**src/rtl/dcache_pkg.sv**
```systemverilog
// Shared encodings, controller states and width helpers for the write-back data cache.
package dcache_pkg;

    localparam logic [2:0] F3_B  = 3'b000;
    localparam logic [2:0] F3_H  = 3'b001;
    localparam logic [2:0] F3_W  = 3'b010;
    localparam logic [2:0] F3_BU = 3'b100;
    localparam logic [2:0] F3_HU = 3'b101;

    typedef enum logic [1:0] {
        IDLE      = 2'd0,
        WRITEBACK = 2'd1,
        FETCH     = 2'd2
    } state_t;

    function automatic int calc_off_w(input int words);
        return 2 + $clog2(words);
    endfunction

    function automatic int calc_idx_w(input int sets);
        return $clog2(sets);
    endfunction

    // Word-select width; a one-word line still needs a 1-bit select signal.
    function automatic int calc_widx_w(input int words);
        return (words > 1) ? $clog2(words) : 1;
    endfunction

endpackage

```
**src/rtl/dcache_align.sv**
```systemverilog
// Byte-lane steering for the cache: load extraction/extension, store merge and alignment check.
module dcache_align
    import dcache_pkg::*;
#(
    parameter int WORDS_PER_BLOCK = 4,
    parameter int OFF_W = calc_off_w(WORDS_PER_BLOCK),
    parameter int BLK_W = 32 * WORDS_PER_BLOCK
) (
    input  logic [2:0]       funct3,
    input  logic [OFF_W-1:0] offset,
    input  logic [BLK_W-1:0] line,
    input  logic [31:0]      writedata,
    output logic [31:0]      load_data,
    output logic [BLK_W-1:0] store_line,
    output logic             misaligned
);

    localparam int WIDX_W = calc_widx_w(WORDS_PER_BLOCK);

    logic [WIDX_W-1:0] word_idx;
    logic [31:0]       words [WORDS_PER_BLOCK];
    logic [31:0]       sel_word;
    logic [31:0]       store_word;
    logic [31:0]       lane_data;
    logic [3:0]        byte_en;
    logic [7:0]        sel_byte;
    logic [15:0]       sel_half;

    generate
        if (WORDS_PER_BLOCK == 1) begin : g_one_word
            assign word_idx = '0;
        end else begin : g_multi_word
            assign word_idx = offset[OFF_W-1:2];
        end

        // Only the addressed word is replaced; the rest of the line passes through.
        for (genvar gi = 0; gi < WORDS_PER_BLOCK; gi++) begin : g_words
            assign words[gi] = line[gi*32 +: 32];
            assign store_line[gi*32 +: 32] = (word_idx == WIDX_W'(gi)) ? store_word : words[gi];
        end

        for (genvar gi = 0; gi < 4; gi++) begin : g_lanes
            assign store_word[gi*8 +: 8] = byte_en[gi] ? lane_data[gi*8 +: 8] : sel_word[gi*8 +: 8];
        end
    endgenerate

    assign sel_word = words[word_idx];

    always_comb begin
        sel_byte = sel_word[7:0];
        case (offset[1:0])
            2'd1:    sel_byte = sel_word[15:8];
            2'd2:    sel_byte = sel_word[23:16];
            2'd3:    sel_byte = sel_word[31:24];
            default: sel_byte = sel_word[7:0];
        endcase
        sel_half = offset[1] ? sel_word[31:16] : sel_word[15:0];

        case (funct3)
            F3_B:    load_data = {{24{sel_byte[7]}}, sel_byte};
            F3_BU:   load_data = {24'h0, sel_byte};
            F3_H:    load_data = {{16{sel_half[15]}}, sel_half};
            F3_HU:   load_data = {16'h0, sel_half};
            default: load_data = sel_word;
        endcase
    end

    // Narrow stores replicate their data across lanes; byte_en picks the live ones.
    always_comb begin
        byte_en   = 4'b1111;
        lane_data = writedata;
        case (funct3)
            F3_B, F3_BU: begin
                byte_en   = 4'b0001 << offset[1:0];
                lane_data = {4{writedata[7:0]}};
            end
            F3_H, F3_HU: begin
                byte_en   = offset[1] ? 4'b1100 : 4'b0011;
                lane_data = {2{writedata[15:0]}};
            end
            default: begin
                byte_en   = 4'b1111;
                lane_data = writedata;
            end
        endcase
    end

    always_comb begin
        misaligned = 1'b0;
        case (funct3)
            F3_H, F3_HU: misaligned = offset[0];
            F3_W:        misaligned = |offset[1:0];
            default:     misaligned = 1'b0;
        endcase
    end

endmodule

```
**src/rtl/dcache_wb_param.sv**
```systemverilog
// Direct-mapped write-back, write-allocate data cache between the MEM stage and block memory.
module dcache_wb_param
    import dcache_pkg::*;
#(
    parameter int ADDR_W = 32,
    parameter int SETS = 8,
    parameter int WORDS_PER_BLOCK = 4,
    localparam int OFF_W = calc_off_w(WORDS_PER_BLOCK),
    localparam int IDX_W = calc_idx_w(SETS),
    localparam int TAG_W = ADDR_W - OFF_W - IDX_W,
    localparam int BLK_W = 32 * WORDS_PER_BLOCK
) (
    input  logic                    clock,
    input  logic                    reset,
    input  logic                    read,
    input  logic                    write,
    input  logic [ADDR_W-1:0]       address,
    input  logic [2:0]              funct3,
    input  logic [31:0]             writedata,
    output logic [31:0]             readdata,
    output logic                    busywait,
    output logic                    misaligned,
    output logic                    mem_read,
    output logic                    mem_write,
    output logic [ADDR_W-OFF_W-1:0] mem_address,
    output logic [BLK_W-1:0]        mem_writedata,
    input  logic [BLK_W-1:0]        mem_readdata,
    input  logic                    mem_busywait
);

    logic [OFF_W-1:0] offset;
    logic [IDX_W-1:0] index;
    logic [TAG_W-1:0] tag;

    state_t state_reg;
    state_t state_next;

    logic [SETS-1:0]  valid_reg;
    logic [SETS-1:0]  dirty_reg;
    logic [TAG_W-1:0] tag_mem  [SETS];
    logic [BLK_W-1:0] data_mem [SETS];

    logic [BLK_W-1:0] line;
    logic [TAG_W-1:0] line_tag;
    logic [BLK_W-1:0] store_line;
    logic [31:0]      load_data;
    logic             align_fault;
    logic             req;
    logic             access_ok;
    logic             hit;
    logic             wr_hit;
    logic             fetch_done;

    assign offset   = address[OFF_W-1:0];
    assign index    = address[OFF_W +: IDX_W];
    assign tag      = address[ADDR_W-1 -: TAG_W];

    assign line     = data_mem[index];
    assign line_tag = tag_mem[index];
    assign hit      = valid_reg[index] && (line_tag == tag);

    assign req       = read | write;
    assign access_ok = req && !align_fault;

    dcache_align #(
        .WORDS_PER_BLOCK(WORDS_PER_BLOCK)
    ) u_align (
        .funct3    (funct3),
        .offset    (offset),
        .line      (line),
        .writedata (writedata),
        .load_data (load_data),
        .store_line(store_line),
        .misaligned(align_fault)
    );

    // A simultaneous read and write is handled as a store.
    assign wr_hit     = !reset && (state_reg == IDLE) && access_ok && write && hit;
    assign fetch_done = (state_reg == FETCH) && !mem_busywait;

    assign misaligned = !reset && req && align_fault;
    assign busywait   = !reset && access_ok && ((state_reg != IDLE) || !hit);
    assign readdata   = (!reset && (state_reg == IDLE) && access_ok && !write && hit)
                        ? load_data : 32'h0;

    always_comb begin
        state_next    = state_reg;
        mem_read      = 1'b0;
        mem_write     = 1'b0;
        mem_address   = '0;
        mem_writedata = '0;
        case (state_reg)
            IDLE: begin
                if (access_ok && !hit) begin
                    state_next = (valid_reg[index] && dirty_reg[index]) ? WRITEBACK : FETCH;
                end
            end
            WRITEBACK: begin
                mem_write     = 1'b1;
                mem_address   = {line_tag, index};
                mem_writedata = line;
                if (!mem_busywait) begin
                    state_next = FETCH;
                end
            end
            FETCH: begin
                mem_read    = 1'b1;
                mem_address = {tag, index};
                if (!mem_busywait) begin
                    state_next = IDLE;
                end
            end
            default: state_next = IDLE;
        endcase
    end

    always_ff @(posedge clock) begin
        if (reset) begin
            state_reg <= IDLE;
            valid_reg <= '0;
            dirty_reg <= '0;
        end else begin
            state_reg <= state_next;
            if (wr_hit) begin
                dirty_reg[index] <= 1'b1;
            end
            if (fetch_done) begin
                valid_reg[index] <= 1'b1;
                dirty_reg[index] <= 1'b0;
            end
        end
    end

    // Line storage carries no reset; the valid bits alone decide what is meaningful.
    always_ff @(posedge clock) begin
        if (!reset) begin
            if (wr_hit) begin
                data_mem[index] <= store_line;
            end
            if (fetch_done) begin
                data_mem[index] <= mem_readdata;
                tag_mem[index]  <= tag;
            end
        end
    end

endmodule

```
**config.mk**
```make
export PLATFORM = asap7
export DESIGN_NAME = dcache_wb_param
export DESIGN_NICKNAME = d
export VERILOG_FILES = /design/src/rtl/dcache_pkg.sv /design/src/rtl/dcache_align.sv /design/src/rtl/dcache_wb_param.sv
export SDC_FILE = /design/constraint.sdc
export NUM_CORES = 2
export LEC_CHECK = 0
export ABC_AREA = 1
export BUFFER_PORTS_ARGS = -buffer_cell BUFx2_ASAP7_75t_R
export CORE_MARGIN = 0.5
export CORE_UTILIZATION = 61
export CORNER = BC
export CTS_BUF_LIST = BUFx8_ASAP7_75t_R
export CTS_CLUSTER_SIZE = 8
export DETAILED_ROUTE_END_ITERATION = 8
export PLACE_DENSITY = 0.91
export SYNTH_ARGS = -nofsm -noshare
export SYNTH_HDL_FRONTEND = slang
export SYNTH_SLANG_ARGS = --single-unit
```
**constraint.sdc**
```tcl
# times in ps, capacitances in fF
create_clock -name clock -period 646 [get_ports clock]
set_input_delay 32.3 -clock clock [delete_from_list [all_inputs] [get_ports clock]]
set_output_delay 32.3 -clock clock [all_outputs]
set_load 0.5 [all_outputs]
```
# Word level (Yosys, flattened, before mapping)
# Memories as Yosys holds them, arrays and structs flattened.
# Cells that the tools add are included.
[classes]
multipliers = 0
n_reduce_logical = 30
order_cmp = 3
addsub = 0
n_shift = 1
mux = 44
eq_ne = 16
n_bitwise = 7
div_mod_pow = 0
[op_table]
columns = ["op", "count"]
rows = [
  ["$mux W128", 2],
  ["$mux W32", 7],
  ["$pmux W32 S4", 1],
  ["$bmux W32 S2", 1],
  ["$pmux W32 S2", 1],
  ["$mux W8", 7],
  ["$pmux W28 S2", 1],
  ["$eq A25 B25 Y1", 1],
  ["$pmux W8 S3", 1],
  ["$logic_and A1 B1 Y1", 16],
  ["$mux W16", 1],
  ["$or A8 B8 Y8", 2],
  ["$mux W1", 11],
  ["$eq A2 B2 Y1 const B", 5],
  ["$and A8 B8 Y8", 1],
  ["$mux W2", 4],
  ["$not A8 Y8", 1],
  ["$pmux W4 S2", 1],
  ["$bmux W1 S3", 2],
  ["$eq A2 B1 Y1 const B", 3],
  ["$eq A3 B3 Y1 const B", 2],
  ["$pmux W2 S3", 1],
  ["$reduce_or A2 Y1", 3],
  ["$logic_not A1 Y1", 5],
  ["other kinds (18)", 21],
]
[totals]
regBits = 18
output_inout_bits = 192
memories = 2
elab_cells = 106
in_bits = 200
latch_bits = 0
ram_bits = 1224
romBits = 0
[mem_list]
columns = ["name", "words", "word_bits", "rd", "rd_ports_with_merged_regs", "write_ports", "line", "rtl"]
rows = [
  ["data_mem", 8, 128, 1, 0, 1, "dcache_wb_param.sv:41", "logic [BLK_W-1:0] data_mem [SETS];"],
  ["tag_mem", 8, 25, 1, 0, 1, "dcache_wb_param.sv:40", "logic [TAG_W-1:0] tag_mem [SETS];"],
]

# Logic depth before layout (Yosys ltp)
[logic_depth]
depth_word = 12
depth_mapped = 20
mapped_depth_nobuf = 16

# Modules after synthesis
# Synthesis repeated with hierarchy kept, for this count alone.
[hier_totals]
cells_unflattened = 9345
hier_area_um2 = 1155.436
[modules_own_cells]
columns = ["module", "area_per_inst_um2", "instances", "seq_area_each_um2", "cells_each"]
rows = [
  ["dcache_wb_param", 1082.623, 1, 362.167, 8566],
  ["dcache_align", 72.813, 1, 0.000, 779],
]

# Least setup slack after synthesis
# No wires, ideal clock.
[synth_timing]
path_type = "input to output"
start = "input address[4]"
end = "output readdata[21]"
arrival_ps = 327.4
setup_slack_ps = 286.3
required_ps = 613.7
n_path_buf = 7
stages = 17
path_cell_list = "BUFx6f > INVx3 > BUFx6f > BUFx6f > BUFx6f > BUFx3 > BUFx3 > NAND2x1 > AO21x1 > AO21x1 > NAND3x1 > NAND2x1 > OR4x1 > NAND2x1 > OAI21x1 > BUFx3 > AOI21x1"
[synth_between]
elab_chain_cells = 7
word_cells_on_any_way = 14
classes_between = "eq/ne: 1; mux: 9; reduce/logical: 2; memory: 2"
[synth_rtl]
columns = ["item", "line", "rtl"]
rows = [
  ["start: declaration", "dcache_wb_param.sv:17", "input logic [ADDR_W-1:0] address,"],
  ["$mem_v2 Z8 W128", "--", ""],
  ["$bmux W32 S2", "dcache_align.sv:47", "assign sel_word = words[word_idx];"],
  ["$mux W32 (not written as such) (2 in a row)", "dcache_align.sv:47", ""],
  ["$pmux W8 S3 / $mux W16 (equally long branches)", "dcache_align.sv:51, dcache_align.sv:57", ""],
  ["$pmux W32 S4", "dcache_align.sv:59", "case (funct3)"],
  ["$mux W32 *", "dcache_wb_param.sv:84", "? load_data : 32'h0;"],
  ["end: declaration", "dcache_wb_param.sv:20", "output logic [31:0] readdata,"],
]
# Mark *: on every way between the ends. The rest lies on a longest branch, timed or not. The select of a mux whose other input is x is not followed.

# Worst setup path in the final report
[layout_timing]
start = "input address[4]"
end = "output readdata[24]"
# Same word-level chain as after synthesis.

==> impl_metrics.json <==
{
  "violations": "max-slew violations",
  "syn_area_per_cell_um2": 0.114,
  "multi_input_area_um2": 681,
  "crit_fanout": 89,
  "syn_to_final_growth_pct": 4.11,
  "cts_tree": "built",
  "grt_first_pass_wirelength_mm": 48.1,
  "synthesis.nets": 10400,
  "drive_gt1_frac": 0.135,
  "path_buf_inv": 5,
  "die_height_um": 44.8,
  "regMostFlops": "data_mem",
  "final_hold_viol_count": 0,
  "ff_latch_area_um2": 362,
  "synthCells": 10200,
  "cts.repair.resized": 0,
  "max_clock_freq_mhz": 1600,
  "finalClockSkew_ps": 10.5,
  "period_share": 0.968,
  "row_count": 162,
  "core_area_um2": 1910,
  "status": "finished with violations",
  "rsz0062_at_grt": "false",
  "io_buffers": 391,
  "max_cap_viol_count": 0,
  "endpoint_kind": "output pin",
  "start_util": 0.611,
  "fin_nets": 10800,
  "ios": 392,
  "postPlaceCellArea_um2": 1160,
  "grtUsageTotal": 0.196,
  "max_stage_delay_ps": 66,
  "dr.pass1.iters": 6,
  "slew_headroom": -0.00839,
  "cts_buffers": 173,
  "p_leak_nw": 824,
  "drt-m2-wl_mm": 8.73,
  "seq_area_frac_synth": 0.310,
  "syn_area_um2": 1170,
  "num_vias": 90400,
  "path_clk_slew_ps": 11,
  "cts_setup_buffers": 0,
  "cp_top_family": "buffers and inverters",
  "crit_arrival_ps": 593,
  "maxSlewViolCount": 7,
  "drcViolationCount": 0,
  "hold_class": "input pin to register",
  "dp_hpwl_mm": 21.9,
  "final_cell_mix": "3551 x NAND2x1, 1299 x OAI21x1, 1242 x DFFHQNx1",
  "first_iter_violations": 1540,
  "largestRegisters": "data_mem (1024), tag_mem (200)",
  "ant_nets": 0,
  "vdd_drop_max_v": 0.00251,
  "clkLatencyLatePin_ps": 90,
  "worstSetupStartpointType": "input pin",
  "wire_per_inst_um": 3.03,
  "cp.required_ps": 614,
  "largest_register_ffs": 1024,
  "clockBufferDepth": 3,
  "cp_slowest_cell": "OAI21x1",
  "setup_violations": 0,
  "cts_root_buf": "BUFx8",
  "gp_congestion": 0.672,
  "grt_max_degree": 148,
  "die-area_um2": 2010,
  "fillers": 8723,
  "die_x_um": 44.8,
  "wl_m3_mm": 15.3,
  "yosysWarnings": 1,
  "path_cells": "BUFx8 > INVx11 > BUFx16f > BUFx6f > NAND2x1 > AO21x1 > AO21x1 > NAND2x1 > NAND2x1 > NAND2x1 > OAI21x1 > NAND2x1 > OAI21x1 > NAND2x1 > OAI21x1 > AOI21x1 > BUFx2",
  "ys_ff_latch": 1242,
  "mostFrequentLayoutCell": "NAND2x1",
  "p_per_area_nw_per_um2": 7110,
  "antenna_cells": 0,
  "worstMarginPinSlew_ps": 323,
  "finalWirelength_mm": 33.3,
  "grt_pass1_vias": 82300,
  "wl_m4_mm": 7.27,
  "min_period_ps": 625,
  "clock_sinks": 1242,
  "setup_tns_ps": 0,
  "cts_htree_levels": 4,
  "path_common_cell": "NAND2x1",
  "crit_type": "input pin to output pin",
  "avgViaCountPerCell": 8.22,
  "final_area_um2": 1220,
  "gr-total-overflow": 0,
  "synthDistinctLibCells": 39
}
logic make-up after synthesis:
family / synth area share
xor+xnor: 0.00219
compound gates: 0.235
buf+inv: 0.110
flops: 0.310
simple gates: 0.343
metrics by stage:
step / hold slack [ps] / power (mW) / utilization / setup slack, ps / instances
3_3_place_gp: 44.7 / 6.26 / 0.605 / 79.8 / 10500
5_1_grt: 5.55 / 8.81 / 0.636 / 38.9 / 11000
2_1_floorplan: 37.5 / 6.02 / - / 286 / 10200
3_5_place_dp: 45.0 / 6.30 / 0.606 / 88.7 / 10500
6_report: 8.77 / 8.66 / 0.636 / 20.9 / 11000
4_1_cts: 0.362 / 8.58 / 0.636 / 96.4 / 11000
repair_timing:
action,4_1_cts,5_1_grt
hold buffers,344,0
endpoints found under the hold margin,1206,0
endpoints found under the setup margin,0,0
where the power goes:
group          switching [mW]  leakage (nW)  internal (mW)
Sequential              0.218           199           3.73
Combinational            1.53           597          0.863
Clock                    1.09          27.7           1.23
per-layer routing:
layer | part of all wire | GRT usage | up-vias
M7 | 0.0041 | 0.00671 | -
M3 | 0.46 | 0.381 | 9478
M5 | 0.055 | 0.0651 | 80
M2 | 0.26 | 0.408 | 47100
M1 | - | - | 32400
M4 | 0.22 | 0.102 | 1365
M6 | 0.0026 | 0.00137 | 24
worst paths after layout:
kind / slack (ps) / end / cells past startpoint / start
max: 21 / readdata[24] / 17 / address[4]
max reg2reg: 157 / data_mem[7][76]$_DFFE_PP_ / 12 / state_reg[0]$_SDFFE_PP0P_
min reg2reg: 46 / data_mem[6][34]$_DFFE_PP_ / 3 / data_mem[6][34]$_DFFE_PP_
min: 9 / data_mem[4][123]$_DFFE_PP_ / 6 / mem_readdata[123]
final cells by class:
cell class              instances  area share
multi-input cells            7047       0.559
repair buffers                938      0.0641
flip-flops and latches       1242       0.298
well taps                     406     0.00973
clock buffers                 174      0.0250
clock inverters                17     0.00180
inverters                    1179      0.0427
cell usage after synthesis, drive strengths merged:
master,n,share of area
NOR2,492,0.037
OA21,36,0.0031
INV,1179,0.044
AND2,179,0.013
AOI221,1,0.00017
AOI21,182,0.018
NAND3,84,0.012
NAND2,3552,0.27
OAI21,1299,0.13
OR5,3,0.00030
OA211,10,0.0010
AO22,28,0.0031
OR2,23,0.0017
OR3,3,0.00022
XNOR2,1,0.00014
NOR3,64,0.0089
AO32,2,0.00020
DFFHQN,1242,0.31
OR4,6,0.00052
AND3,33,0.0025
XOR2,15,0.0021
OA22,3,0.00037
AOI211,2,0.00030
AOI22,33,0.0041
AND4,9,0.00079
OAI22,23,0.0029
AO21,964,0.072
BUF,747,0.066
tightest hold or removal path, stage by stage:
cell and delay [ps]:
BUFx2 10, BUFx2 12, NAND2x1 13, OAI21x1 22
OAI21x1 10, NAND2x1 6
Note: power is estimated with default switching activity, not from simulation.
